==> src/rtl/rv4028_bus_target_if.sv <==
// ----------------------------------------------------------------------------
// rv4028_bus_target_if
// Fabric-side request/response handshake of the RV4028 bus target.
//   req_valid / req_ready : request handshake (valid held until ready)
//   req_write, req_io     : request is a write / targets I/O space
//   req_addr, req_wdata   : latched core address and write data
//   req_be                : active-high byte enables ([0] = low byte)
//   resp_valid/resp_rdata : one-cycle read-data return
// Modports: master = bus target (issues requests), slave = fabric.
// ----------------------------------------------------------------------------
interface rv4028_bus_target_if;
  logic        req_valid;
  logic        req_ready;
  logic        req_write;
  logic        req_io;
  logic [31:0] req_addr;
  logic [15:0] req_wdata;
  logic [1:0]  req_be;
  logic        resp_valid;
  logic [15:0] resp_rdata;

  modport master (
    output req_valid, req_write, req_io, req_addr, req_wdata, req_be,
    input  req_ready, resp_valid, resp_rdata
  );

  modport slave (
    input  req_valid, req_write, req_io, req_addr, req_wdata, req_be,
    output req_ready, resp_valid, resp_rdata
  );
endinterface

==> src/rtl/rv4028_bus_target.sv <==
// ----------------------------------------------------------------------------
// rv4028_bus_target
// Converts each Z80-style memory or I/O cycle from the RV4028 core into one
// valid/ready request on the on-chip fabric, stretches the core cycle with
// wait_n until the fabric completes, and returns read data to the core.
// A timeout guarantees every bus cycle terminates.
//
// Parameters:
//   TIMEOUT  cycles allowed in REQ+RESP before forced completion (>= 2)
// Ports:
//   clk, rst          clock, synchronous active-high reset
//   addr, data_in     core address / write data
//   data_out, data_oe read data to the core and its tristate enable
//   rd_n, wr_n        active-low read / write strobes
//   wrm_n             active-low byte write mask ([0] = low byte)
//   mreq_n, iorq_n    active-low memory / I/O qualifiers
//   wait_n            registered active-low cycle stretch
//   err               one-cycle pulse on timeout or malformed cycle
//   fab               fabric request/response handshake (master side)
// ----------------------------------------------------------------------------
module rv4028_bus_target #(
  parameter int TIMEOUT = 64
) (
  input  logic        clk,
  input  logic        rst,
  input  logic [31:0] addr,
  input  logic [15:0] data_in,
  output logic [15:0] data_out,
  output logic        data_oe,
  input  logic        rd_n,
  input  logic        wr_n,
  input  logic [1:0]  wrm_n,
  input  logic        mreq_n,
  input  logic        iorq_n,
  output logic        wait_n,
  output logic        err,
  rv4028_bus_target_if.master fab
);

  localparam int CW = $clog2(TIMEOUT);

  typedef enum logic [2:0] {
    S_IDLE,
    S_REQ,
    S_RESP,
    S_DONE,
    S_DRAIN
  } state_t;

  state_t          state, state_d;
  logic [CW-1:0]   cnt;
  logic            start, released, malformed, tmo;
  logic            latch_req, err_d, data_oe_d;
  logic [15:0]     data_out_d;

  assign start     = (!mreq_n || !iorq_n) && (!rd_n || !wr_n);
  assign released  = rd_n && wr_n;
  assign malformed = (!rd_n && !wr_n) || (!mreq_n && !iorq_n);
  // Counter saturates at TIMEOUT-1, so this stays true until the FSM leaves.
  assign tmo       = (cnt == CW'(TIMEOUT - 1));

  // NOTE: sequential state uses non-blocking (<=) so every flop samples the
  // pre-edge values; blocking here would create order-dependent races.
  always_ff @(posedge clk) begin
    if (rst) state <= S_IDLE;
    else     state <= state_d;
  end

  // NOTE: every signal gets a default before the case so no path leaves one
  // unassigned, which would otherwise infer a latch.
  always_comb begin
    state_d    = state;
    latch_req  = 1'b0;
    err_d      = 1'b0;
    data_oe_d  = 1'b0;
    data_out_d = data_out;
    unique case (state)
      S_IDLE: begin
        if (start) begin
          latch_req = 1'b1;
          err_d     = malformed;
          state_d   = S_REQ;
        end
      end
      S_REQ: begin
        // A handshake that completes in the same cycle as a strobe release
        // still counts: the fabric has already taken the request.
        if (fab.req_ready) begin
          if (fab.req_write) state_d = S_DONE;
          else if (released) state_d = S_DRAIN;
          else               state_d = S_RESP;
        end else if (released) begin
          state_d = S_IDLE;
        end else if (tmo) begin
          state_d = S_DONE;
          err_d   = 1'b1;
          if (!fab.req_write) begin
            data_out_d = 16'hFFFF;
            data_oe_d  = 1'b1;
          end
        end
      end
      S_RESP: begin
        // Abort wins over a coincident response: the core is no longer
        // reading, so the data must not be driven onto the bus.
        if (released) begin
          state_d = fab.resp_valid ? S_IDLE : S_DRAIN;
        end else if (fab.resp_valid) begin
          state_d    = S_DONE;
          data_out_d = fab.resp_rdata;
          data_oe_d  = 1'b1;
        end else if (tmo) begin
          state_d    = S_DONE;
          err_d      = 1'b1;
          data_out_d = 16'hFFFF;
          data_oe_d  = 1'b1;
        end
      end
      S_DRAIN: begin
        // Swallow the outstanding response so it cannot leak into the next cycle.
        if (fab.resp_valid) begin
          state_d = S_IDLE;
        end else if (tmo) begin
          state_d = S_IDLE;
          err_d   = 1'b1;
        end
      end
      S_DONE: begin
        if (released) state_d = S_IDLE;
        else          data_oe_d = data_oe;
      end
      default: state_d = S_IDLE;
    endcase
  end

  // All core- and fabric-facing outputs are registered from the next state,
  // giving the one-cycle start-to-request latency.
  always_ff @(posedge clk) begin
    if (rst) begin
      wait_n        <= 1'b1;
      err           <= 1'b0;
      data_oe       <= 1'b0;
      data_out      <= '0;
      fab.req_valid <= 1'b0;
      fab.req_write <= 1'b0;
      fab.req_io    <= 1'b0;
      fab.req_addr  <= '0;
      fab.req_wdata <= '0;
      fab.req_be    <= '0;
      cnt           <= '0;
    end else begin
      wait_n        <= !(state_d == S_REQ || state_d == S_RESP || state_d == S_DRAIN);
      err           <= err_d;
      data_oe       <= data_oe_d;
      data_out      <= data_out_d;
      fab.req_valid <= (state_d == S_REQ);
      if (latch_req) begin
        fab.req_write <= !wr_n;
        fab.req_io    <= mreq_n;   // memory wins when both qualifiers are low
        fab.req_addr  <= addr;
        fab.req_wdata <= data_in;
        fab.req_be    <= ~wrm_n;
      end
      if (state == S_IDLE) cnt <= '0;
      else if ((state == S_REQ || state == S_RESP || state == S_DRAIN) && !tmo)
        cnt <= cnt + CW'(1);
    end
  end

endmodule

==> src/flat_wrapper.sv <==
// flat-port wrapper written by rule: the top's interface ports become plain ports
module rv4028_bus_target_flat 
#(
  parameter int TIMEOUT = 64
)
  (clk, rst, addr, data_in, data_out, data_oe, rd_n, wr_n, wrm_n, mreq_n, iorq_n, wait_n, err, fab_req_valid, fab_req_write, fab_req_io, fab_req_addr, fab_req_wdata, fab_req_be, fab_req_ready, fab_resp_valid, fab_resp_rdata);
  rv4028_bus_target_if fab_i ();
  input  logic clk;
  input  logic rst;
  input  logic [31:0] addr;
  input  logic [15:0] data_in;
  output logic [15:0] data_out;
  output logic data_oe;
  input  logic rd_n;
  input  logic wr_n;
  input  logic [1:0] wrm_n;
  input  logic mreq_n;
  input  logic iorq_n;
  output logic wait_n;
  output logic err;
  output wire logic [$bits(fab_i.req_valid)-1:0] fab_req_valid;
  output wire logic [$bits(fab_i.req_write)-1:0] fab_req_write;
  output wire logic [$bits(fab_i.req_io)-1:0] fab_req_io;
  output wire logic [$bits(fab_i.req_addr)-1:0] fab_req_addr;
  output wire logic [$bits(fab_i.req_wdata)-1:0] fab_req_wdata;
  output wire logic [$bits(fab_i.req_be)-1:0] fab_req_be;
  input wire logic [$bits(fab_i.req_ready)-1:0] fab_req_ready;
  input wire logic [$bits(fab_i.resp_valid)-1:0] fab_resp_valid;
  input wire logic [$bits(fab_i.resp_rdata)-1:0] fab_resp_rdata;
  assign fab_req_valid = fab_i.req_valid;
  assign fab_req_write = fab_i.req_write;
  assign fab_req_io = fab_i.req_io;
  assign fab_req_addr = fab_i.req_addr;
  assign fab_req_wdata = fab_i.req_wdata;
  assign fab_req_be = fab_i.req_be;
  assign fab_i.req_ready = fab_req_ready;
  assign fab_i.resp_valid = fab_resp_valid;
  assign fab_i.resp_rdata = fab_resp_rdata;
  rv4028_bus_target #(.TIMEOUT(TIMEOUT)) u_core (.clk(clk), .rst(rst), .addr(addr), .data_in(data_in), .data_out(data_out), .data_oe(data_oe), .rd_n(rd_n), .wr_n(wr_n), .wrm_n(wrm_n), .mreq_n(mreq_n), .iorq_n(iorq_n), .wait_n(wait_n), .err(err), .fab(fab_i));
endmodule
==> config.mk <==
export PLATFORM = asap7
export DESIGN_NAME = rv4028_bus_target_flat
export DESIGN_NICKNAME = d
export VERILOG_FILES = /design/src/rtl/rv4028_bus_target_if.sv /design/src/rtl/rv4028_bus_target.sv /design/src/flat_wrapper.sv
export SDC_FILE = /design/constraint.sdc
export NUM_CORES = 1
export LEC_CHECK = 0
export BUFFER_PORTS_ARGS = -buffer_cell BUFx2_ASAP7_75t_R
export CAP_MARGIN = 20
export CORE_MARGIN = 2
export CORE_UTILIZATION = 38
export CORNER = BC
export CTS_BUF_LIST = BUFx4_ASAP7_75t_R BUFx8_ASAP7_75t_R
export DETAILED_ROUTE_END_ITERATION = 6
export MAX_ROUTING_LAYER = M5
export PLACE_DENSITY = 0.63
export RECOVER_POWER = 25
export SLEW_MARGIN = 25
export SYNTH_ARGS = -nofsm -noshare
export SYNTH_HDL_FRONTEND = slang
export SYNTH_SLANG_ARGS = --single-unit
==> constraint.sdc <==
# times in ps, capacitances in fF
create_clock -name clk -period 200 [get_ports clk]
set_input_delay 40 -clock clk [delete_from_list [all_inputs] [get_ports clk]]
set_output_delay 40 -clock clk [all_outputs]
set_load 10 [all_outputs]
==> asap7_excerpts/config.mk <==
# Some lines of asap7/config.mk
# A value set with ?= is a default, which the design's own settings replace.
export DONT_USE_CELLS          = *x1p*_ASAP7* *xp*_ASAP7*
export DONT_USE_CELLS          += SDF* ICG*
export PLACE_DENSITY ?= 0.60
export MIN_ROUTING_LAYER       ?= M2
export MIN_CLK_ROUTING_LAYER   ?= M4
export MAX_ROUTING_LAYER       ?= M7
==> asap7_excerpts/tech.lef <==
# Some lines of asap7/lef/asap7_tech_1x_201209.lef
LAYER M1
  TYPE ROUTING ;
  DIRECTION VERTICAL ;
  PITCH 0.036 ;
  WIDTH 0.018 ;
END M1
LAYER M2
  TYPE ROUTING ;
  DIRECTION HORIZONTAL ;
  WIDTH 0.018 ;
  PITCH 0.045 0.036 ;
END M2
LAYER M3
  TYPE ROUTING ;
  DIRECTION VERTICAL ;
  PITCH 0.036 ;
  WIDTH 0.018 ;
END M3
LAYER M4
  TYPE ROUTING ;
  DIRECTION HORIZONTAL ;
  PITCH 0.048 ;
  WIDTH 0.024 ;
END M4
LAYER M5
  TYPE ROUTING ;
  DIRECTION VERTICAL ;
  PITCH 0.048 ;
  WIDTH 0.024 ;
END M5
LAYER M6
  TYPE ROUTING ;
  DIRECTION HORIZONTAL ;
  PITCH 0.064 ;
  WIDTH 0.032 ;
END M6
LAYER M7
  TYPE ROUTING ;
  DIRECTION VERTICAL ;
  PITCH 0.064 ;
  WIDTH 0.032 ;
  TYPE ROUTING ;
  DIRECTION VERTICAL ;
END M7
# Some lines of asap7/lef/asap7sc7p5t_28_R_1x_220121a.lef
SITE asap7sc7p5t
  CLASS CORE ;
  SIZE 0.054 BY 0.270 ;
END asap7sc7p5t
==> asap7_excerpts/setRC.tcl <==
# Some lines of asap7/setRC.tcl
# kohm/um and fF/um, for estimates until the routed wires are extracted.
set_layer_rc -layer M2 -resistance 4.62311E-02 -capacitance 1.84542E-01
set_layer_rc -layer M3 -resistance 3.63251E-02 -capacitance 1.53955E-01
set_layer_rc -layer M4 -resistance 2.03083E-02 -capacitance 1.89434E-01
set_layer_rc -layer M5 -resistance 1.93005E-02 -capacitance 1.71593E-01
set_layer_rc -layer M6 -resistance 1.18619E-02 -capacitance 1.76146E-01
set_layer_rc -layer M7 -resistance 1.25311E-02 -capacitance 1.47030E-01
set_wire_rc -signal -resistance 3.23151E-02 -capacitance 1.73323E-01
set_wire_rc -clock -resistance 5.13971E-02 -capacitance 1.44549E-01
==> asap7_excerpts/cells.lib <==
/* Excerpt of the cell library that the flow read, with its values unchanged. It holds, for a
   selection of cell families, the type with the most instances after synthesis of run 1. Some cells
   of the worst setup path after layout of run 1 are included. Delay tables are given for some arcs
   of that path, cut to the rows and columns near its slews and loads. Where several tables fit an
   arc's edges, the slowest sets its delay; tables that set no delay on this path are left out.
   Units and nominal conditions, the same in each file, are given once. Everything else is left out.
   */
/* asap7/lib/NLDM/asap7sc7p5t_INVBUF_RVT_FF_nldm_220122.lib.gz */
library (asap7sc7p5t_INVBUF_RVT_FF_nldm_211120) {
  delay_model : table_lookup;
  capacitive_load_unit (1,ff);
  leakage_power_unit : "1pW";
  time_unit : "1ps";
  voltage_unit : "1V";
  input_threshold_pct_fall : 50;
  input_threshold_pct_rise : 50;
  nom_temperature : 0;
  nom_voltage : 0.77;
  output_threshold_pct_fall : 50;
  output_threshold_pct_rise : 50;
  slew_lower_threshold_pct_fall : 10;
  slew_lower_threshold_pct_rise : 10;
  slew_upper_threshold_pct_fall : 90;
  slew_upper_threshold_pct_rise : 90;
  operating_conditions (PVT_0P77V_0C) {
    process : 1;
    temperature : 0;
    voltage : 0.77;
  }
  lu_table_template (delay_template_7x7_x1) {
    variable_1 : input_net_transition;
    variable_2 : total_output_net_capacitance;
  }
  cell (INVx1_ASAP7_75t_R) {
    area : 0.04374;
    leakage_power () {
      value : 32.6162;
    }
    pin (Y) {
      direction : output;
      function : "!A";
      timing () {
        related_pin : "A";
        timing_sense : negative_unate;
        timing_type : combinational;
        cell_fall (delay_template_7x7_x1) {
          index_1 ("10, 20");
          index_2 ("2.88, 5.76, 11.52");
          values ( \
            "11.3697, 17.9746, 31.2557", \
            "14.3589, 21.2492, 34.4354" \
          );
        }
      }
    }
    pin (A) {
      direction : input;
      capacitance : 0.683716;
      rise_capacitance : 0.683678;
      fall_capacitance : 0.683716;
    }
  }
}
/* asap7/lib/NLDM/asap7sc7p5t_OA_RVT_FF_nldm_211120.lib.gz */
library (asap7sc7p5t_OA_RVT_FF_nldm_211120) {
  lu_table_template (delay_template_7x7_x1) {
    variable_1 : input_net_transition;
    variable_2 : total_output_net_capacitance;
  }
  cell (OA211x2_ASAP7_75t_R) {
    area : 0.11664;
    leakage_power () {
      value : 109.87;
    }
    pin (Y) {
      direction : output;
      function : "(A1 * B * C) + (A2 * B * C)";
      timing () {
        related_pin : "B";
        timing_sense : positive_unate;
        timing_type : combinational;
        when : "(A1 * !A2 * C)";
        cell_rise (delay_template_7x7_x1) {
          index_1 ("10, 20");
          index_2 ("1.44, 2.88, 5.76");
          values ( \
            "21.0047, 23.8775, 28.6563", \
            "23.1398, 26.0131, 30.7879" \
          );
        }
      }
    }
    pin (A1) {
      direction : input;
      capacitance : 0.541166;
      rise_capacitance : 0.536639;
      fall_capacitance : 0.541166;
    }
    pin (A2) {
      direction : input;
      capacitance : 0.570419;
      rise_capacitance : 0.570067;
      fall_capacitance : 0.570419;
    }
    pin (B) {
      direction : input;
      capacitance : 0.437017;
      rise_capacitance : 0.437017;
      fall_capacitance : 0.430291;
    }
    pin (C) {
      direction : input;
      capacitance : 0.447261;
      rise_capacitance : 0.447261;
      fall_capacitance : 0.439142;
    }
  }
}
/* asap7/lib/NLDM/asap7sc7p5t_SIMPLE_RVT_FF_nldm_211120.lib.gz */
library (asap7sc7p5t_SIMPLE_RVT_FF_nldm_250407) {
  lu_table_template (delay_template_7x7) {
    variable_1 : input_net_transition;
    variable_2 : total_output_net_capacitance;
  }
  cell (NAND2x1_ASAP7_75t_R) {
    area : 0.08748;
    cell_leakage_power : 73.0228;
    leakage_power () {
      value : 73.0228;
    }
    pin (Y) {
      direction : output;
      function : "(!A) + (!B)";
      timing () {
        related_pin : "B";
        timing_sense : negative_unate;
        timing_type : combinational;
        cell_rise (delay_template_7x7) {
          index_1 ("40, 80, 160");
          index_2 ("0.72, 1.44");
          values ( \
            "13.3297, 16.99", \
            "18.2496, 23.0692", \
            "25.8527, 32.0535" \
          );
        }
      }
    }
    pin (A) {
      direction : input;
      capacitance : 1.07898;
      rise_capacitance : 1.07898;
      fall_capacitance : 1.04531;
    }
    pin (B) {
      direction : input;
      capacitance : 1.08055;
      rise_capacitance : 1.07894;
      fall_capacitance : 1.08055;
    }
  }
  cell (OR4x1_ASAP7_75t_R) {
    area : 0.10206;
    pin (Y) {
      direction : output;
      function : "(A) + (B) + (C) + (D)";
      timing () {
        related_pin : "A";
        timing_sense : positive_unate;
        timing_type : combinational;
        cell_fall (delay_template_7x7) {
          index_1 ("10, 20, 40");
          index_2 ("5.76, 11.52");
          values ( \
            "38.2458, 52.3677", \
            "40.9382, 55.0602", \
            "46.0905, 60.2347" \
          );
        }
      }
    }
    pin (A) {
      direction : input;
      capacitance : 0.65693;
      rise_capacitance : 0.65693;
      fall_capacitance : 0.65538;
    }
    pin (B) {
      direction : input;
      capacitance : 0.613645;
      rise_capacitance : 0.602144;
      fall_capacitance : 0.613645;
    }
    pin (C) {
      direction : input;
      capacitance : 0.612334;
      rise_capacitance : 0.599666;
      fall_capacitance : 0.612334;
    }
    pin (D) {
      direction : input;
      capacitance : 0.630443;
      rise_capacitance : 0.61667;
      fall_capacitance : 0.630443;
    }
  }
}
/* asap7/lib/NLDM/asap7sc7p5t_SEQ_RVT_FF_nldm_220123.lib */
library (asap7sc7p5t_SEQ_RVT_FF_nldm_220123) {
  lu_table_template (delay_template_7x7) {
    variable_1 : input_net_transition;
    variable_2 : total_output_net_capacitance;
  }
  cell (DFFHQNx1_ASAP7_75t_R) {
    area : 0.2916;
    leakage_power () {
      value : 150.698;
    }
    pin (QN) {
      direction : output;
      function : "IQN";
      timing () {
        related_pin : "CLK";
        timing_sense : non_unate;
        timing_type : rising_edge;
        cell_rise (delay_template_7x7) {
          index_1 ("10, 20, 40");
          index_2 ("0.72, 1.44");
          values ( \
            "35.3278, 38.6193", \
            "37.8917, 41.225", \
            "41.5975, 44.9369" \
          );
        }
      }
    }
    pin (CLK) {
      direction : input;
      capacitance : 0.52201;
      rise_capacitance : 0.517449;
      fall_capacitance : 0.52201;
    }
    pin (D) {
      direction : input;
      capacitance : 0.62135;
      rise_capacitance : 0.62135;
      fall_capacitance : 0.619256;
    }
    ff (IQN,IQNN) {
      clocked_on : "CLK";
      next_state : "!D";
    }
  }
}
; ---- After elaboration in Yosys (flattened, before gate mapping)
; Index checks and enable logic that the tools add are counted.
[word_totals]
wordCells = 89
output_inout_bits = 72
input_bits = 74
regBits = 81
[classes]
bitwise_logic = 1
n_reduce_logical = 22
muxes = 38
eq_ne = 15
add_sub_neg = 1
[ops]
columns = op, n
row1 = $mux 16, 7
row2 = $mux 3, 12
row3 = $pmux 16 s2, 1
row4 = $mux 1, 15
row5 = $pmux 3 s5, 1
row6 = $eq 3x2->1 const B, 3
row7 = $ne 2x2->1 const B, 4
row8 = $logic_or 1x1->1, 7
row9 = $reduce_and 7->1, 1
row10 = $add 6x1->6 const B, 1
row11 = $eq 3x1->1 const B, 2
row12 = $eq 3x3->1 const B, 2
row13 = $eq 6x6->1 const B, 1
row14 = $logic_not 1->1, 6
row15 = $logic_and 1x1->1, 5
row16 = $ne 2x1->1 const B, 2
row17 = $pmux 1 s4, 1
row18 = $logic_not 3->1, 1
row19 = $ne 3x2->1 const B, 1
row20 = $pmux 1 s3, 1
row21 = $not 2->2, 1
row22 = $reduce_bool 2->1, 1
row23 = $reduce_or 2->1, 1

; ---- Longest topological paths before layout
; Gate-level depths: netlist of run 1.
[logic_depth]
depth_word = 9
ltp_mapped = 7
mapped_depth_nobuf = 5

; ---- Least setup slack after synthesis of run 1
; Ideal clock, no wire load.
[synth_path]
path_kind = flip-flop to flip-flop
start = reg u_core.state[2]
end = reg u_core.fab.req_addr[21] (netlist name)
path_slack_ps = 15.2
path_buffers = 3
path_stages_with_launch = 8
required_time_ps = 184.8
setup_ps = 15.2
arrival_ps = 169.6
period_less_slack_ps = 184.8
path_cell_list = DFFHQNx1 > BUFx6f > INVx2 > OR4x1 > BUFx3 > BUFx3 > NAND2x1 > OA211x2
[synth_between]
elab_chain_cells = 2
[synth_lines]
columns = element, line
row1 = "start, declared", rv4028_bus_target.sv:50  ; state_t state, state_d;
row2 = "start signal, assigned", rv4028_bus_target.sv:66  ; else state <= state_d;
row3 = $logic_not 3->1, rv4028_bus_target.sv:77  ; unique case (state)
row4 = $mux 1, rv4028_bus_target.sv:77
; No other way between the ends.
; A chain may end at the register's enable or synchronous reset.

; ---- Worst setup path after layout of run 1
[layout_path]
start = reg u_core.state[2]
end = reg u_core.fab.req_wdata[7] (netlist name)
[layout_between]
elab_chain_cells = 2
[layout_lines]
columns = element, line
row1 = $logic_not 3->1, rv4028_bus_target.sv:77
row2 = $mux 1, rv4028_bus_target.sv:77
; No other way between the ends.

; ---- Cells and area after synthesis of run 1, for the excerpt's cell types
[synth_cell_usage]
columns = lib_cell, n, area_um2
row1 = INVx1, 97, 4.243
row2 = DFFHQNx1, 81, 23.620
row3 = NAND2x1, 57, 4.986
row4 = OA211x2, 53, 6.182
row5 = OR4x1, 5, 0.510
row6 = other types (26), 98, 11.606
row7 = all cells, 391, 51.147

; ---- Worst setup path after layout of run 1, arc by arc
; Loads are pin plus wire capacitance. Wire resistance can move a delay away from a plain table lookup.
[layout_launch]
path_kind = flip-flop to flip-flop
launch_clock_arrival_ps = 47.6
[layout_arcs]
columns = lib_cell, arc, edges, input_wire_delay_ps, input_transition_ps, fanout, load_fF, arc_delay_ps
row1 = DFFHQNx1, CLK->QN, rise->rise, 0.0, 18.8, 2, 1.41, 40.7
row2 = INVx1, A->Y, rise->fall, 0.1, 17.0, 7, 5.19, 18.8
row3 = OR4x1, A->Y, fall->fall, 0.2, 29.5, 8, 7.55, 47.4
row4 = BUFx3, A->Y, fall->fall, 0.6, 45.3, 21, 19.65, 35.9
row5 = NAND2x1, B->Y, fall->rise, 5.7, 43.1, 1, 0.58, 13.0
row6 = OA211x2, B->Y, rise->rise, 0.1, 14.0, 1, 0.70, 20.4
[layout_path_end]
arrival_ps = 230.5
required_time_ps = 240.1
path_slack_ps = 9.6

==> results of run 1 <==
-- layer usage --
layer	wire, µm	global-route usage (%)	share of wire, %
M2	494	13.6	41
M3	457	9.41	38
M4	174	4.34	14
M5	77	2.87	6.4
M6	0	-	0
M7	0	-	0
-- worst reg2reg max path, stage by stage (launching register included) --
cell      delay, ps
DFFHQNx1         41
INVx1            19
OR4x1            48
BUFx3            37
NAND2x1          19
OA211x2          20
-- path summary, 6_finish.rpt --
kind                                          from                 endpoint  slack (ps)  cells after the start
worst max-delay path               u_core.state[2]  u_core.fab.req_wdata[7]          10                      5
worst min-delay path             fab_resp_rdata[7]       u_core.data_out[7]           7                      3
worst max register to register     u_core.state[2]  u_core.fab.req_wdata[7]          10                      5
worst min register to register  u_core.data_out[2]       u_core.data_out[2]          39                      1
-- synth_stat cells (all sizes together) --
| cell type | count | share of area (%) |
|---|---|---|
| INV | 99 | 8.5 |
| OR2 | 1 | 0.17 |
| AND2 | 9 | 1.7 |
| AND5 | 1 | 0.23 |
| OA21 | 3 | 0.60 |
| OR4 | 5 | 1.0 |
| AND4 | 2 | 0.43 |
| OAI22 | 1 | 0.29 |
| AO21 | 5 | 0.86 |
| BUF | 23 | 3.8 |
| OA211 | 53 | 12 |
| OR5 | 3 | 0.68 |
| NAND2 | 57 | 9.7 |
| XOR2 | 2 | 0.63 |
| DFFHQN | 81 | 46 |
| AOI211 | 1 | 0.34 |
| XNOR2 | 2 | 0.63 |
| MAJ | 1 | 0.26 |
| OR3 | 5 | 0.86 |
| AOI221 | 17 | 6.8 |
| AOI21 | 5 | 1.1 |
| NOR2 | 4 | 0.68 |
| OAI21 | 5 | 1.1 |
| AO22 | 1 | 0.26 |
| AND3 | 4 | 0.68 |
| AO222 | 1 | 0.34 |
-- metrics by stage --
stage	power, W	area (µm²)	instances
global placement	0.00128	64.4	619
global route	0.00168	65.9	635
CTS	0.00165	66.1	635
finish	0.00163	65.9	635
detailed placement	0.00128	64.4	619
floorplan	0.00116	51.1	391
-- power by group through the flow --
stage | Clock [W] | Combinational [W] | Sequential [W]
after floorplan | 0 | 0.000408 | 0.000748
after global placement | 0 | 0.000525 | 0.000750
after detailed placement | 0 | 0.000527 | 0.000750
after CTS | 0.000393 | 0.000529 | 0.000728
after global routing | 0.000411 | 0.000543 | 0.000730
final | 0.000385 | 0.000522 | 0.000727
-- final cells by class --
cell class,count,area (µm²)
Multi-Input combinational cell,188,21.2
Clock buffer,12,1.30
Clock inverter,4,0.335
Sequential cell,81,23.6
Timing Repair Buffer,167,12.7
Fill cell,703,64.5
Tap cell,84,2.45
Inverter,99,4.34
-- cell families (layout without fill, tap and decap cells) --
| logic type | Yosys count | in the layout | synth area share (%) |
|---|---|---|---|
| buffers and inverters | 122 | 282 | 12.3 |
| adder cells (fa/ha/maj) | 1 | 1 | 0.257 |
| AND/OR/NAND/NOR | 91 | 91 | 16.1 |
| AO/OA/AOI/OAI | 92 | 92 | 23.8 |
| XOR/XNOR | 4 | 4 | 1.25 |
| flip-flops | 81 | 81 | 46.2 |
-- flip-flops by register name (all words and copies together), names as in the netlist --
signal	flops
u_core.cnt	6
u_core.data_oe	1
u_core.data_out	16
u_core.err	1
u_core.fab.req_addr	32
u_core.fab.req_be	2
u_core.fab.req_io	1
u_core.fab.req_valid	1
u_core.fab.req_wdata	16
u_core.fab.req_write	1
u_core.state	3
u_core.wait_n	1
==> results by group, run 1 <==
Synth
  – Register bit total from synthesis: 81
  – Mapped Cells: 391
  – Register area share after synthesis: 46.2%
  – Post-synth cell types: 31
  – Syn nets: 465
  – Post-Syn Area: 51.1 µm²
  – Mean Syn Cell Area: 0.131 µm²
  – Synth warn: 1

Power
  – Lkg Pwr: 38.6 nW
  – Sw Pwr: 0.000592 W
  – Clock Power Share: 23.6%
  – Register share of total power: 44.5%
  – Worst vdd ir: 0.00650 V
  – PwrDens: 24800 nW/µm²
  – Sw Share: 36.2%
  – Int Pwr: 0.00104 W
  – Combinational share of power: 32.0%

Critical path
  – Crit-path max FO: 21
  – CP Launch Type: flip-flop
  – Crit path buffers/inverters: 2
  – Slowest CP cell: OR4x1
  – Crit path arrival time: 231 ps
  – Critical-path cell list: INVx1, OR4x1, BUFx3, NAND2x1, OA211x2
  – Largest delay share family, worst path: simple AND/OR/NAND/NOR gates
  – CP endpoint kind: flip-flop
  – Critical setup path kind: flip-flop to flip-flop
  – Required time of the critical path: 240 ps
  – Max incr delay on CP: 47 ps

Worst hold path
  – Hold Path Class: input pin to flip-flop

Die
  – Die ar.: 243 µm²
  – Placeable Area: 130 µm²
  – Die width: 15.6 µm
  – I/O Pins: 146
  – Cell row count: 42
  – Chip Height: 15.6 µm
  – Initial core utilization: 39.2%

Clocking
  – Clock Latency Late Sink: 48 ps
  – CTS Buf Count: 9
  – CTS tree: built
  – Clock Pin Slew Worst Setup and Hold Paths: 19 ps
  – Hold buffers post-CTS: 0
  – Clk sinks: 81
  – Htree depth: 3
  – Clock buffer depth: 2
  – Post-CTS Setup Inserts: 0
  – Root Driver: BUFx4
  – Post-CTS Resized: 0

Finish
  – Area growth, synth to finish: 28.9%
  – # nets final: 620
  – Core Util, Final: 50.6%
  – Most frequent cells in the layout: BUFx2 (148), INVx1 (98), DFFHQNx1 (81), NAND2x1 (57), OA211x2 (53)
  – Share of post-route cells with drive strength above 1: 46.6%
  – Commonest non-fill, non-tap cell in the layout: BUFx2
  – N_diodes: 0

Place
  – GPL Wtd Cong: 0.578
  – Setup WS pre-CTS: 5.92 ps
  – Buffers on Ports: 145
  – Final HPWL DP: 955 µm

Global route
  – GRT Resource Usage Total: 7.87%
  – First-pass GRT wire length: 1890 µm
  – Pin count of the biggest net entering global routing: 33
  – Vias in the first global route: 3697
  – Overflow after GRT: 0

STA
  – Clock skew: 2.92 ps
  – Worst slew margin: 82.5%
  – Final WS setup: 9.55 ps
  – Worst slew pin tran: 55.9 ps
  – Fmax: 5.25 GHz
  – Final setup vio count: 0
  – TNS Setup: 0 ps
  – RSZ-0062 raised after global routing: no
  – Max Slew Vio Count: 0
  – Tcrit/Tclk final: 95.2%
  – Worst hold margin: 6.69 ps
  – Final hold violation count: 0
  – Tmin final: 190 ps

Route
  – Final wirelength: 1200 µm
  – Wire length per cell: 1.89 µm
  – Initial DRC Count: 96
  – DR pass1 iterations: 4
  – Remaining DRCs: 0
  – Post-DRT Antenna Nets: 0
  – Vias per std cell: 6.09
  – DR vias: 3865

Status
  – Status: finished, final reports clean

Job
  – Max Cap Violations: 0
(Power assumes the default switching activity.)
==> run 2, diff against run 1 <==
- CORE_ASPECT_RATIO: not set -> 1.75
- SETUP_SLACK_MARGIN: not set -> 50.0
- clock period: 200 -> 195 ps (I/O delays scaled with it)
==> run 2 against run 1 <==
Effect of this change:
- power increased by 20%
- sequential share of layout area decreased by 8.0 points
- final cell count increased by 22%
- worst hold slack got worse by 1.8 ps
- wire length increased by 28%
- via count increased by 16%
- critical path depth increased by 2
==> results by group, run 2 (synthesized netlist as in run 1, its figures left out) <==
Critical path
  – Required time of the critical path: 230 ps (-10 ps)
  – CP Launch Type: flip-flop
  – Max incr delay on CP: 43 ps (-4 ps)
  – Slowest CP cell: DFFHQNx1
  – Critical setup path kind: flip-flop to flip-flop
  – Crit-path max FO: 8 (-62%)
  – Crit path arrival time: 219 ps (-11 ps)
  – Critical-path cell list: BUFx2, BUFx6f, AND3x1, AND3x1, OAI22x1, BUFx6f, AOI221x1
  – CP endpoint kind: flip-flop

Finish
  – Area growth, synth to finish: 66.1%
  – Finished Cell Area: 84.9 µm² (+29%)
  – Top reg by flops: u_core.fab.req_addr
  – # fillers: 648 (-7.8%)
  – Share of post-route cells with drive strength above 1: 63.2% (+17 points)
  – N_diodes: 0 (unchanged)
  – Most frequent cells in the layout: BUFx2 (109), BUFx3 (97), INVx1 (95), DFFHQNx1 (81), BUFx6f (62)
  – # nets final: 733 (+18%)
  – Commonest non-fill, non-tap cell in the layout: BUFx2
  – Largest regs: u_core.fab.req_addr (32), u_core.data_out (16), u_core.fab.req_wdata (16)
  – Core Util, Final: 64.6% (+14 points)
  – Max reg flops: 32 (unchanged)

Route
  – Wire length per cell: 1.99 µm (+5.2%)
  – DR pass1 iterations: 4 (unchanged)
  – M3 routed WL: 751 µm (+64%)
  – Initial DRC Count: 93 (-3.1%)
  – Final wirelength: 1550 µm (+28%)
  – Remaining DRCs: 0 (unchanged)
  – Routed M2 length: 527 µm (+6.7%)
  – DR vias: 4484 (+16%)
  – Vias per std cell: 5.79 (-4.9%)
  – M4 wire length: 163 µm (-6.3%)
  – Post-DRT Antenna Nets: 0 (unchanged)

Clocking
  – Clock Latency Late Sink: 47 ps (about the same)
  – Clk sinks: 81 (unchanged)
  – Clock Pin Slew Worst Setup and Hold Paths: 21 ps (+2 ps)
  – CTS Buf Count: 9 (unchanged)
  – CTS tree: built
  – Clock buffer depth: 2 (unchanged)
  – Htree depth: 3 (unchanged)
  – Root Driver: BUFx4

Place
  – Buffers on Ports: 145 (unchanged)
  – GPL Wtd Cong: 0.597 (+3.3%)
  – Dpl cell area: 67.0 µm² (+3.9%)
  – Final HPWL DP: 1030 µm (+7.5%)
  – Setup WS pre-CTS: -3.16 ps (-9.08 ps)

STA
  – Worst slew pin tran: 69.4 ps (+13.5 ps)
  – Fmax: 5.43 GHz (+3.3%)
  – Worst hold margin: 4.93 ps (-1.76 ps)
  – Worst slew margin: 78.3% (-4.2 points)
  – Clock skew: 2.80 ps (-0.123 ps)
  – Tmin final: 184 ps (-6.12 ps)
  – Tcrit/Tclk final: 94.5% (-0.70 points)
  – Max Slew Vio Count: 0 (unchanged)
  – Final setup vio count: 0 (unchanged)
  – RSZ-0062 raised after global routing: yes
  – Final hold violation count: 0 (unchanged)
  – Final WS setup: 10.7 ps (+1.12 ps)

Global route
  – Overflow after GRT: 0 (unchanged)
  – Vias in the first global route: 4303 (+16%)
  – GRT Resource Usage Total: 8.69% (+0.82 points)
  – First-pass GRT wire length: 2130 µm (+13%)
  – Pin count of the biggest net entering global routing: 55 (+67%)

Status
  – Status: finished, final reports clean

Power
  – PwrDens: 23200 nW/µm² (-6.6%)
  – Lkg Pwr: 61.6 nW (+60%)
  – Worst vdd ir: 0.00650 V (about the same)

Die
  – Initial core utilization: 38.9% (-0.30 points)
  – I/O Pins: 146 (unchanged)
  – Die width: 12.8 µm (-18%)
  – Cell row count: 56 (+33%)
  – Chip Height: 19.3 µm (+24%)
  – Placeable Area: 131 µm² (+0.78%)
  – Die ar.: 247 µm² (+1.5%)

Worst hold path
  – Hold Path Class: input pin to flip-flop

Job
  – Max Cap Violations: 0 (unchanged)
-- run 2: cell types whose count changed in the layout (fill, tap and decap cells not counted), sizes merged --
cell,before,now
BUF,179,290
INV,103,104
-- run 2: cell type report --
class / instances / area, µm² / share of cell area, %
tap: 112 / 3.27 / 3.84
sequential: 81 / 23.6 / 27.8
timing repair buffer: 280 / 28.3 / 33.3
multi-input combinational: 188 / 23.9 / 28.1
clock inverter: 5 / 0.394 / 0.463
inverter: 99 / 4.43 / 5.22
clock buffer: 10 / 1.02 / 1.20
-- run 2: path summary, 6_finish.rpt --
path | start | to | slack (ps) | depth (start not counted)
hold / removal | fab_resp_rdata[12] | u_core.data_out[12] | 5 | 3
setup reg to reg | u_core.state[1] | u_core.data_out[0] | 11 | 7
hold reg to reg | u_core.data_out[12] | u_core.data_out[12] | 40 | 1
setup / recovery | u_core.state[1] | u_core.data_out[0] | 11 | 7
-- run 2: per-layer routing --
metal  vias to the layer above  share of wire, %  global-route usage (%)
M5                           0               6.6                    3.53
M1                        1810                 -                       -
M4                          67                11                    3.65
M3                         269                49                    13.3
M6                           0                 0                       -
M2                        2338                34                    12.3
M7                           -                 0                       -
-- run 2: power by group --
part | internal, W | total (W) | leakage (nW) | switching [W]
clock | 0.000137 | 0.000364 | 1.04 | 0.000227
sequential | 0.000707 | 0.000740 | 13.1 | 0.0000330
combinational | 0.000416 | 0.000863 | 47.5 | 0.000447
-- run 2: worst max-delay path, delay by kind of cell, from the launching register on --
kind            cells  cell delay, ps
buf+inv             3              57
flops               1              43
simple gates        2              41
compound gates      2              29
-- run 2: stage by stage --
| stage | setup TNS [ps] | power, W | instances |
|---|---|---|---|
| finish | 0 | 0.00197 | 775 |
| detailed placement | -22.6 | 0.00134 | 651 |
| CTS | 0 | 0.00186 | 730 |
| global placement | -9.35 | 0.00134 | 651 |
| floorplan | 0 | 0.00123 | 391 |
| global route | 0 | 0.00202 | 775 |
-- run 2: repair_timing --
action                     in CTS  in global routing
hold buffers                    0                  0
gates cloned                    0                 12
pin swaps                       9                 20
setup endpoints to repair     153                153
setup buffers                  64                 33
resized for setup             226                 67
==> run 3, diff against run 2 <==
==> constraint.sdc (replaced) <==
# times in ps, capacitances in fF
create_clock -name clk -period 220 [get_ports clk]
set_input_delay 44 -clock clk [delete_from_list [all_inputs] [get_ports clk]]
set_output_delay 44 -clock clk [all_outputs]
set_load 0.5 [all_outputs]
==> run 3 against run 2 <==
Effect of this change:
- non-clock buffer count shrank 94
- largest cell class is now registers
- final cell count down 12%
- count of clock-buffer cells in the layout up 1
- sequential cell count unchanged
- worst hold slack better by 5.5 ps
- design area decreased by 16%
- core utilization shrank 10 points
- largest power group is now registers
- combinational power down 56%
- register-to-register slack improved by 19 ps
==> results by group, run 3 (synthesized netlist as in run 1, its figures left out) <==
Power
  – Overall power: 0.00141 W (-28%)
  – Register share of total power: 47.4% (+9.8 points)
  – Combinational share of power: 27.2% (-17 points)
  – Int Pwr: 0.000992 W (-21%)
  – Sw Share: 29.8% (-6.2 points)
  – PwrDens: 19700 nW/µm² (-15%)
  – Clock Power Share: 25.4% (+6.9 points)
  – Worst vdd ir: 0.00501 V (-23%)
  – Lkg Pwr: 44.0 nW (-29%)
  – Sw Pwr: 0.000421 W (-41%)

STA
  – Max Slew Vio Count: 0 (unchanged)
  – Worst slew pin tran: 56.8 ps (-12.6 ps)
  – Final setup vio count: 0 (unchanged)
  – Tcrit/Tclk final: 86.5% (-8.0 points)
  – Clock skew: 3.36 ps (+0.560 ps)
  – TNS Setup: 0 ps (unchanged)
  – RSZ-0062 raised after global routing: yes
  – Worst slew margin: 82.2% (+3.9 points)
  – Tmin final: 190 ps (+6.03 ps)
  – Final hold violation count: 0 (unchanged)
  – Fmax: 5.25 GHz (-3.2%)

Status
  – Status: finished, final reports clean

Route
  – Wire length per cell: 1.95 µm (-2.1%)
  – Post-DRT Antenna Nets: 0 (unchanged)
  – Remaining DRCs: 0 (unchanged)
  – DR vias: 3953 (-12%)
  – Vias per std cell: 5.80 (+0.18%)
  – Initial DRC Count: 73 (-22%)
  – DR pass1 iterations: 2 (-2)
  – Final wirelength: 1330 µm (-14%)

Worst hold path
  – Hold Path Class: input pin to flip-flop

Place
  – Final HPWL DP: 1020 µm (-0.29%)
  – Buffers on Ports: 145 (unchanged)
  – GPL Wtd Cong: 0.596 (-0.13%)

Finish
  – Commonest non-fill, non-tap cell in the layout: BUFx2
  – Top reg by flops: u_core.fab.req_addr
  – Most frequent cells in the layout: BUFx2 (146), INVx1 (96), DFFHQNx1 (79), OA211x2 (53), NAND2x1 (30)
  – Share of post-route cells with drive strength above 1: 54.2% (-9.0 points)
  – N_diodes: 0 (unchanged)
  – Max reg flops: 32 (unchanged)
  – Area growth, synth to finish: 40.0%
  – # nets final: 639 (-13%)
  – Core Util, Final: 54.5% (-10 points)
  – Largest regs: u_core.fab.req_addr (32), u_core.data_out (16), u_core.fab.req_wdata (16)

Critical path
  – Required time of the critical path: 260 ps (+30 ps)
  – CP Launch Type: flip-flop
  – Crit path arrival time: 230 ps (+11 ps)
  – Critical-path cell list: BUFx3, NAND2x2, OR4x1, BUFx6f, BUFx6f, NAND2x1, OA211x2
  – Max incr delay on CP: 44 ps (about the same)
  – Critical setup path kind: flip-flop to flip-flop
  – Crit-path max FO: 9 (+1)
  – Worst path most repeated cell: BUFx6f
  – CP endpoint kind: flip-flop
  – Slowest CP cell: DFFHQNx1

Job
  – Max Cap Violations: 0 (unchanged)

Die
  – Die ar.: 247 µm² (unchanged)
  – Cell row count: 56 (unchanged)
  – Initial core utilization: 38.9% (unchanged)
  – Chip Height: 19.3 µm (unchanged)
  – Die width: 12.8 µm (unchanged)
  – I/O Pins: 146 (unchanged)
  – Placeable Area: 131 µm² (unchanged)

Clocking
  – Hold buffers post-CTS: 0 (unchanged)
  – CTS Buf Count: 9 (unchanged)
  – Root Driver: BUFx4
  – Htree depth: 3 (unchanged)
  – Clock Latency Late Sink: 48 ps (about the same)
  – Clk sinks: 81 (unchanged)
  – Clock Pin Slew Worst Setup and Hold Paths: 21 ps (about the same)
  – Clock buffer depth: 2 (unchanged)
  – CTS tree: built

Global route
  – Vias in the first global route: 3893 (-9.5%)
  – Pin count of the biggest net entering global routing: 56 (+1.8%)
  – GRT Resource Usage Total: 8.21% (-0.47 points)
  – First-pass GRT wire length: 2000 µm (-6.1%)
  – Overflow after GRT: 0 (unchanged)
==> run 3: worst max-delay path: cells and delay by family, from the launching register on <==
family | cells | cell delay (ps)
AOI/OAI and AO/OA | 1 | 20
DFF | 1 | 44
and+or+nand+nor | 3 | 54
buffers and inverters | 3 | 59
==> run 3: metrics by stage <==
step / hold WS (ps) / cell area [µm²] / std cells / setup slack, ps
6_report: 10.4 / 71.6 / 682 / 29.6
5_1_grt: 8.14 / 71.6 / 682 / 25.2
4_1_cts: 9.51 / 69.9 / 673 / 37.4
3_5_place_dp: 39.3 / 66.4 / 644 / 19.0
3_3_place_gp: 39.3 / 66.4 / 644 / 21.4
2_1_floorplan: 37.9 / 52.9 / 391 / 38.1
==> run 3: power by group through the flow <==
| stage | clock (W) | sequential (W) | combinational (W) |
|---|---|---|---|
| 3_3_place_gp | 0 | 0.000690 | 0.000337 |
| 4_1_cts | 0.000364 | 0.000668 | 0.000360 |
| 5_1_grt | 0.000381 | 0.000673 | 0.000405 |
| 6_report | 0.000359 | 0.000670 | 0.000384 |
| 3_5_place_dp | 0 | 0.000690 | 0.000340 |
| 2_1_floorplan | 0 | 0.000686 | 0.000233 |
==> run 3: routing by layer <==
metal  vias up  part of all wire (%)  wire (µm)  global-route usage [%]
M3         229                    46        606                    12.3
M1        1623                     -          -                       -
M4          56                    11        146                    3.58
M6           0                     0          0                       -
M7           -                     0          0                       -
M2        2045                    37        490                    12.2
M5           0                   6.5         87                    2.87
==> run 3: cell type report <==
cell class                      instances  area [µm²]
Clock buffer                           11        1.20
Clock inverter                          5       0.671
Fill cell                             695        59.9
Inverter                               99        4.40
Multi-Input combinational cell        188        22.8
Sequential cell                        81        23.6
Tap cell                              112        3.27
Timing Repair Buffer                  186        15.6
==> run 3: timing repair <==
item | in CTS | in global routing
pin swaps | 7 | 14
setup buffers | 12 | 5
gates resized for setup | 14 | 23
endpoints found under the setup margin | 74 | 79
cloned | 1 | 4
hold endpoints to repair | 0 | 0
==> run 3: path summary, 6_finish.rpt <==
| kind | startpoint | endpoint | slack, ps | cells past startpoint |
|---|---|---|---|---|
| worst max-delay path | u_core.state[0] | u_core.fab.req_addr[1] | 30 | 7 |
| worst max register to register | u_core.state[0] | u_core.fab.req_addr[1] | 30 | 7 |
| worst min-delay path | fab_resp_rdata[4] | u_core.data_out[4] | 10 | 3 |
| worst min register to register | u_core.data_out[4] | u_core.data_out[4] | 39 | 1 |
